$ cat src/rtl/thermostat_mode_fsm.sv
// Thermostat mode controller: registers set-point/sensor inputs and runs an
// OFF/IDLE/HEAT/COOL state machine with hysteresis, minimum dwell and blink.
module thermostat_mode_fsm #(
  parameter int TEMP_W    = 7,
  parameter int HYST      = 1,
  parameter int MIN_DWELL = 16,
  parameter int BLINK_DIV = 8
) (
  input  logic              clk,
  input  logic              reset,
  input  logic              temp_set,
  input  logic [TEMP_W-1:0] desired_temp,
  input  logic [TEMP_W-1:0] temp_in,
  output logic [2:0]        rgb_out,
  output logic              heat_on,
  output logic              cool_on,
  output logic [1:0]        state_out
);

  typedef enum logic [1:0] {
    ST_OFF  = 2'b00,
    ST_IDLE = 2'b01,
    ST_HEAT = 2'b10,
    ST_COOL = 2'b11
  } state_e;

  localparam int DW = (MIN_DWELL > 1) ? $clog2(MIN_DWELL) : 1;
  localparam int BW = (BLINK_DIV > 1) ? $clog2(BLINK_DIV) : 1;
  localparam logic [DW-1:0]     DWELL_LOAD = DW'(MIN_DWELL - 1);
  localparam logic [BW-1:0]     BLINK_LAST = BW'(BLINK_DIV - 1);
  localparam logic [TEMP_W:0]   HYST_X     = (TEMP_W + 1)'(HYST);

  logic              s_q;
  logic [TEMP_W-1:0] d_q, t_q;
  state_e            state_q, state_d;
  logic [DW-1:0]     dwell_q, dwell_d;
  logic [BW-1:0]     blink_cnt_q, blink_cnt_d;
  logic              phase_q, phase_d;
  logic [2:0]        rgb_q, rgb_d;
  logic              heat_q, heat_d;
  logic              cool_q, cool_d;

  logic heat_req, cool_req, dwell_ok;
  logic heat_req_in, cool_req_in;
  logic entering_timed, leaving_timed;

  // Compares are one bit wider than the temperatures so t + HYST cannot wrap.
  assign heat_req    = {1'b0, d_q} > ({1'b0, t_q} + HYST_X);
  assign cool_req    = {1'b0, t_q} > ({1'b0, d_q} + HYST_X);
  assign heat_req_in = {1'b0, desired_temp} > ({1'b0, temp_in} + HYST_X);
  assign cool_req_in = {1'b0, temp_in} > ({1'b0, desired_temp} + HYST_X);
  assign dwell_ok    = (dwell_q == '0);

  always_comb begin
    state_d = state_q;
    if (!s_q) begin
      state_d = ST_OFF;
    end else begin
      case (state_q)
        ST_OFF:  state_d = ST_IDLE;
        ST_IDLE: begin
          if (dwell_ok && heat_req)      state_d = ST_HEAT;
          else if (dwell_ok && cool_req) state_d = ST_COOL;
        end
        ST_HEAT: if (dwell_ok && (t_q >= d_q)) state_d = ST_IDLE;
        ST_COOL: if (dwell_ok && (t_q <= d_q)) state_d = ST_IDLE;
        default: state_d = ST_OFF;
      endcase
    end
  end

  assign entering_timed = ((state_d == ST_HEAT) || (state_d == ST_COOL)) && (state_d != state_q);
  assign leaving_timed  = (state_d == ST_IDLE) && ((state_q == ST_HEAT) || (state_q == ST_COOL));

  always_comb begin
    dwell_d = '0;
    if (state_d == ST_OFF)                    dwell_d = '0;
    else if (entering_timed || leaving_timed) dwell_d = DWELL_LOAD;
    else if (dwell_q != '0)                   dwell_d = dwell_q - DW'(1);
  end

  always_comb begin
    blink_cnt_d = blink_cnt_q + BW'(1);
    phase_d     = phase_q;
    if (blink_cnt_q == BLINK_LAST) begin
      blink_cnt_d = '0;
      phase_d     = ~phase_q;
    end
  end

  // Outputs are registered from the next-state values so they track the state
  // register exactly while still clearing asynchronously on reset.
  always_comb begin
    rgb_d  = 3'b010;
    heat_d = 1'b0;
    cool_d = 1'b0;
    case (state_d)
      ST_IDLE: begin
        if (heat_req_in && (dwell_d != '0))      rgb_d = phase_d ? 3'b100 : 3'b010;
        else if (cool_req_in && (dwell_d != '0)) rgb_d = phase_d ? 3'b001 : 3'b010;
      end
      ST_HEAT: begin
        rgb_d  = 3'b100;
        heat_d = 1'b1;
      end
      ST_COOL: begin
        rgb_d  = 3'b001;
        cool_d = 1'b1;
      end
      default: rgb_d = 3'b010;
    endcase
  end

  always_ff @(posedge clk or posedge reset) begin
    if (reset) begin
      s_q         <= 1'b0;
      d_q         <= '0;
      t_q         <= '0;
      state_q     <= ST_OFF;
      dwell_q     <= '0;
      blink_cnt_q <= '0;
      phase_q     <= 1'b0;
      rgb_q       <= 3'b000;
      heat_q      <= 1'b0;
      cool_q      <= 1'b0;
    end else begin
      s_q         <= temp_set;
      d_q         <= desired_temp;
      t_q         <= temp_in;
      state_q     <= state_d;
      dwell_q     <= dwell_d;
      blink_cnt_q <= blink_cnt_d;
      phase_q     <= phase_d;
      rgb_q       <= rgb_d;
      heat_q      <= heat_d;
      cool_q      <= cool_d;
    end
  end

  assign rgb_out   = rgb_q;
  assign heat_on   = heat_q;
  assign cool_on   = cool_q;
  assign state_out = state_q;

endmodule

$ cat config.mk
export PLATFORM = asap7
export DESIGN_NAME = thermostat_mode_fsm
export DESIGN_NICKNAME = d
export VERILOG_FILES = /design/src/rtl/thermostat_mode_fsm.sv
export SDC_FILE = /design/constraint.sdc
export NUM_CORES = 1
export LEC_CHECK = 0
export CORE_MARGIN = 0.5
export CORE_UTILIZATION = 37
export CORNER = BC
export CTS_BUF_LIST = BUFx8_ASAP7_75t_R
export DETAILED_ROUTE_END_ITERATION = 10
export DONT_BUFFER_PORTS = 1
export PLACE_DENSITY = 0.53
export SLEW_MARGIN = 20
export SYNTH_ARGS = -nofsm -noshare
export SYNTH_HDL_FRONTEND = slang
export SYNTH_SLANG_ARGS = --single-unit
$ cat constraint.sdc
# times in ps, capacitances in fF
create_clock -name clk -period 880 [get_ports clk]
set_input_delay 88 -clock clk [delete_from_list [all_inputs] [get_ports clk]]
set_output_delay 88 -clock clk [all_outputs]
set_load 1 [all_outputs]
==> reports/results.ini, run 1 <==
[min_path]
hold_class=primary input to flip-flop
hold_path_depth=0

[place]
placed_cell_area_um2=32.8
port_buffers=0
gp_congestion=0.556
placed_cells=304
hpwlAfterDp_um=389

[floorplan]
ioPinCount=24
start_util=0.377
dieArea_um2=100
die_y_um=10.0
dieWidth_um=10.0
coreArea_um2=79.9
rows=33

[timing]
timing.final.hold_violations=0
fin_crit_ps=312
tightest_slew_ps=178
max_freq_ghz=3.20
setup_tns_ps=0
rsz0062_at_grt=false
slew_headroom=0.444
setup_viol=0
post-route-period-util=0.355
fin_worst_skew_ps=2.16
slew_viol_final=0

[setup_path]
worstSetupPathType=flip-flop to flip-flop
end_kind=flip-flop
cp.required_ps=913
path_max_fanout=8
reg2reg_depth=9
cp-start-kind=flip-flop
arrival_ps=346

[clock_tree]
path_clk_slew_ps=11
cts.sinks=30
clkLatencyLatePin_ps=36
cts_tree=done
clock_path_buffers=2
numCtsBuffers=5
post-cts-setup-buffers=0
htree_levels=2
cts_resized=0
hold_buffers=0
cts_root_buf=BUFx8

[global_route]
grt_pass1_wl_um=813
gr-total-overflow=0
grt_max_degree=31
grt_pass1_vias=1852
track_usage=0.0638

[logic_synthesis]
async_flop_share=1.00
yosysSeqAreaShare=0.378
synthCells=214
syn_area_um2=30.1
yosys_warnings=1
syn-mean-instance-area_um2=0.141
ys_types=35
ys.flop_type=DFFASRHQNx1
synth.ff_latch_count=30

[cells_and_area]
design_area_um2=34.0
final_cell_mix=32 x INVx1, 30 x DFFASRHQNx1, 30 x TIEHIx1, 14 x XNOR2x2, 12 x OA21x2
synthToLayoutAreaGrowth_pct=13.0
antenna_cells=0
final_cell_count_no_fill=312
utilization=0.426
final_common_cell=INVx1
fin_nets=262
drive_gt1_frac=0.305

[power]
peakVddDrop_v=0.00152
total_power_mw=0.175
power_density_nw_per_um2=5140
p_leak_nw=17.5

[drt]
num_vias=1911
vias_per_cell=6.13
wl_m2_um=186
first_pass_iters=3
drt-total-wl_um=483
m3WireLength_um=256
wl_per_cell_um=1.55
antenna_left=0
drc=0
first_iter_violations=28
wl_m4_um=27

[job]
maxCapViolations=0

[status]
outcome=finished clean

-- worst max-delay path: stages (launching register included) --
cell         delay, ps
DFFASRHQNx1         63
OR5x1               46
OR5x1               34
AND3x1              12
OR5x1               34
NAND2x1             13
AOI211x1            22
OA21x2              24
OR5x1               39
AO21x2              21
-- final timing paths --
path                                                from                        to  slack [ps]
max in group asynchronous                          reset          d_q[0]$_DFF_PP0_         769
worst min register to register  blink_cnt_q[0]$_DFF_PP0_  blink_cnt_q[0]$_DFF_PP0_          40
worst max register to register          d_q[1]$_DFF_PP0_      rgb_out[0]$_DFF_PP0_         568
worst min-delay path                          temp_in[6]          t_q[6]$_DFF_PP0_          40
min in group asynchronous                          reset  blink_cnt_q[1]$_DFF_PP0_          86
worst max-delay path                    d_q[1]$_DFF_PP0_      rgb_out[0]$_DFF_PP0_         568
-- metrics by stage --
step           setup slack, ps  hold slack (ps)
2_1_floorplan              585             38.5
3_3_place_gp               570             40.3
3_5_place_dp               568             41.3
4_1_cts                    566             39.3
5_1_grt                    558             38.8
6_report                   568             39.7
-- per-layer routing --
metal,global-route usage,vias to the layer above,share of wire
M7,0,-,0
M4,0.0200,11,0.056
M1,-,769,-
M5,0.0208,0,0.025
M6,0,0,0
M3,0.134,69,0.53
M2,0.136,1062,0.39
-- cells in the mapped netlist, types with 6 or more instances --
library cell | count | area share
XNOR2x2 | 14 | 0.075
XOR2x2 | 7 | 0.037
AND2x2 | 11 | 0.032
OA21x2 | 12 | 0.041
INVx1 | 32 | 0.047
OR3x1 | 10 | 0.029
AOI21x1 | 9 | 0.035
OA211x2 | 6 | 0.023
NAND2x1 | 11 | 0.032
DFFASRHQNx1 | 30 | 0.38
AND3x1 | 10 | 0.029
-- registers in the layout, indices dropped and copies added (netlist names) --
signal       cells
dwell_q          4
d_q              7
phase_q          1
s_q              1
blink_cnt_q      3
rgb_out          3
cool_on          1
heat_on          1
state_out        2
t_q              7
-- final cells by class --
cell class / count / area, um2
Tie cell: 30 / 1.31
Clock buffer: 6 / 1.05
Multi-Input combinational cell: 146 / 16.8
Clock inverter: 2 / 0.146
Inverter: 32 / 1.40
Fill cell: 429 / 45.9
Sequential cell: 30 / 11.4
Tap cell: 66 / 1.92
-- logic make-up after synthesis --
logic type,count (synthesis),synth area share
flip-flops,30,0.378
AND/OR/NAND/NOR,69,0.220
other,1,0.00145
AO/OA/AOI/OAI,51,0.204
buffers and inverters,37,0.0625
XOR/XNOR,21,0.112
adder cells (fa/ha/maj),5,0.0218
-- power by group --
group	switching (mW)	leakage (nW)	internal, mW
Clock	0.0201	1.01	0.0317
Sequential	0.00811	3.43	0.0508
Combinational	0.0331	13.1	0.0308
No activity file was read; power rests on OpenSTA's default activity.
==> inputs of run 2 (changes only) <==
- clock period: 880 -> 320 ps (I/O delays scaled with it)
==> run 2 against run 1 <==
Effect of this change: critical path depth stayed put; global-route usage is 0.44 points higher; critical endpoint is now rgb_out[2]$_DFF_PP0_; sequential cell count stayed put; sequential share of layout area is 2.4 points lower; final cell count is 12% higher; non-clock buffer count is 36 higher; combinational power grew to 3.0 times the previous value; utilization is 3.3 points higher; sequential power grew to 2.7 times the previous value.
==> reports/results.ini, run 2 (same netlist as run 1, synthesis figures left out) <==
[place]
port_buffers=0  ; unchanged
post-place-ws_ps=28.0  ; -540 ps
hpwlAfterDp_um=395  ; +1.7%
gp_congestion=0.531  ; -4.6%
placed_cells=310  ; +2.0%

[clock_tree]
hold_buffers=30  ; +30
htree_levels=2  ; unchanged
numCtsBuffers=5  ; unchanged
cts_root_buf=BUFx8
path_clk_slew_ps=12  ; about the same
cts.sinks=30  ; unchanged
post-cts-setup-buffers=0  ; unchanged
cts_resized=0  ; unchanged
clkLatencyLatePin_ps=36  ; about the same
cts_tree=done
clock_path_buffers=2  ; unchanged

[cells_and_area]
nFillCells=434  ; +1.2%
seq_area_um2=11.4  ; unchanged
final_common_cell=INVx1
synthToLayoutAreaGrowth_pct=21.8
utilization=0.459  ; +0.0330
final_cell_count_no_fill=348  ; +12%
top_regs=d_q x7, t_q x7, dwell_q x4
final_cell_mix=32 x INVx1, 30 x DFFASRHQNx1, 30 x TIEHIx1, 30 x BUFx2, 14 x XNOR2x2
antenna_cells=0  ; unchanged
fin_nets=298  ; +14%
drive_gt1_frac=0.394  ; +0.0887
multi_input_area_um2=16.8  ; unchanged

[timing]
layout_setup_ws_ps=27.3  ; -540 ps
slew_headroom=0.439  ; -0.00491
max_freq_ghz=3.42  ; +6.7%
tightest_slew_ps=180  ; +1.57 ps
slew_viol_final=0  ; unchanged
fin_worst_skew_ps=1.90  ; -0.254 ps
timing.final.hold_violations=0  ; unchanged
setup_tns_ps=0  ; unchanged
setup_viol=0  ; unchanged
fin_crit_ps=293  ; -19.7 ps
rsz0062_at_grt=false
post-route-period-util=0.915  ; +0.560

[drt]
drc=0  ; unchanged
first_pass_iters=4  ; +1
antenna_left=0  ; unchanged
drt-total-wl_um=522  ; +8.1%
wl_per_cell_um=1.50  ; -3.1%
num_vias=2096  ; +9.7%
first_iter_violations=35  ; +25%
vias_per_cell=6.02  ; -1.7%

[setup_path]
reg2reg_to=rgb_out[2]$_DFF_PP0_
cp-start-kind=flip-flop
reg2reg_depth=9  ; unchanged
cp.required_ps=352  ; -561 ps
end_kind=flip-flop
worstSetupPathType=flip-flop to flip-flop
crit_buf_inv=0  ; unchanged
cp.depth=9  ; unchanged
cp_cell_sequence=OR5x1 -> OR5x1 -> AND3x1 -> OR5x1 -> NAND2x1 -> AOI211x1 -> OA21x2 -> OR5x1 -> AO21x2
slowest_stage=DFFASRHQNx1
r2r_start=d_q[2]$_DFF_PP0_
cpMostUsedCell=OR5x1
arrival_ps=325  ; -21 ps
rrSetupSlack_ps=27  ; -540 ps
crit_family=simple AND/OR/NAND/NOR gates
path_max_fanout=3  ; -5
cp_slowest_stage_delay_ps=47  ; -16 ps

[global_route]
grt_max_degree=31  ; unchanged
grt_pass1_vias=2033  ; +9.8%
gr-total-overflow=0  ; unchanged
grt_pass1_wl_um=870  ; +7.0%
track_usage=0.0681  ; +0.00437

[power]
peakVddDrop_v=0.00321  ; +110%
power_density_nw_per_um2=13200  ; +160%
p_leak_nw=19.1  ; +9.3%
total_power_mw=0.485  ; +180%

[min_path]
whs_endpoint=d_q[6]$_DFF_PP0_
worstHoldStart=desired_temp[6]
hold_path_depth=2  ; +2
hold_class=primary input to flip-flop

[job]
maxCapViolations=0  ; unchanged

[floorplan]
rows=33  ; unchanged
ioPinCount=24  ; unchanged
coreArea_um2=79.9  ; unchanged
dieWidth_um=10.0  ; unchanged
start_util=0.377  ; unchanged
die_y_um=10.0  ; unchanged
dieArea_um2=100  ; unchanged

[status]
outcome=finished clean

==> run 2: cell count changes in the layout (fill, tap and decap cells not counted) <==
cell | before | now
BUFx2 | 0 | 30
BUFx3 | 0 | 6
BUFx8 | 6 | 5
INVx5 | 0 | 1
==> run 2: how the worst max path moves through the flow <==
stage	slack [ps]	from	end
finish	27	d_q[2]$_DFF_PP0_	rgb_out[2]$_DFF_PP0_
CTS	26	d_q[2]$_DFF_PP0_	rgb_out[2]$_DFF_PP0_
floorplan	25	d_q[1]$_DFF_PP0_	rgb_out[0]$_DFF_PP0_
global placement	31	d_q[2]$_DFF_PP0_	rgb_out[2]$_DFF_PP0_
detailed placement	28	d_q[2]$_DFF_PP0_	rgb_out[2]$_DFF_PP0_
global route	19	d_q[2]$_DFF_PP0_	rgb_out[2]$_DFF_PP0_
==> run 2: cell type report <==
cell class | count | area share
clock buffer | 5 | 0.0239
clock inverter | 3 | 0.00676
inverter | 32 | 0.0382
multi-input combinational | 146 | 0.458
sequential | 30 | 0.310
tap | 66 | 0.0525
tie | 30 | 0.0358
timing repair buffer | 36 | 0.0740
==> run 2: report_power, final <==
group | internal [mW] | switching (mW) | leakage [nW] | total [mW]
Sequential | 0.140 | 0.0200 | 3.43 | 0.160
Combinational | 0.0928 | 0.0966 | 14.8 | 0.189
Clock | 0.0760 | 0.0598 | 0.940 | 0.136
==> run 2: metrics by stage <==
| step | area [um2] | hold slack [ps] |
|---|---|---|
| final | 36.6 | 6.50 |
| after CTS | 36.6 | 6.11 |
| after floorplan | 31.4 | 22.0 |
| after detailed placement | 33.3 | 22.1 |
| after global placement | 33.3 | 22.1 |
| after global routing | 36.6 | 5.87 |
==> run 2: metal layers <==
| layer | wire (um) | track usage | share of wire | vias to the layer above |
|---|---|---|---|---|
| M7 | 0 | 0 | 0 | - |
| M6 | 0 | 0 | 0 | 0 |
| M5 | 8 | 0.0178 | 0.015 | 0 |
| M4 | 29 | 0.0213 | 0.056 | 9 |
| M3 | 284 | 0.150 | 0.54 | 77 |
| M2 | 199 | 0.141 | 0.38 | 1169 |
| M1 | - | - | - | 841 |
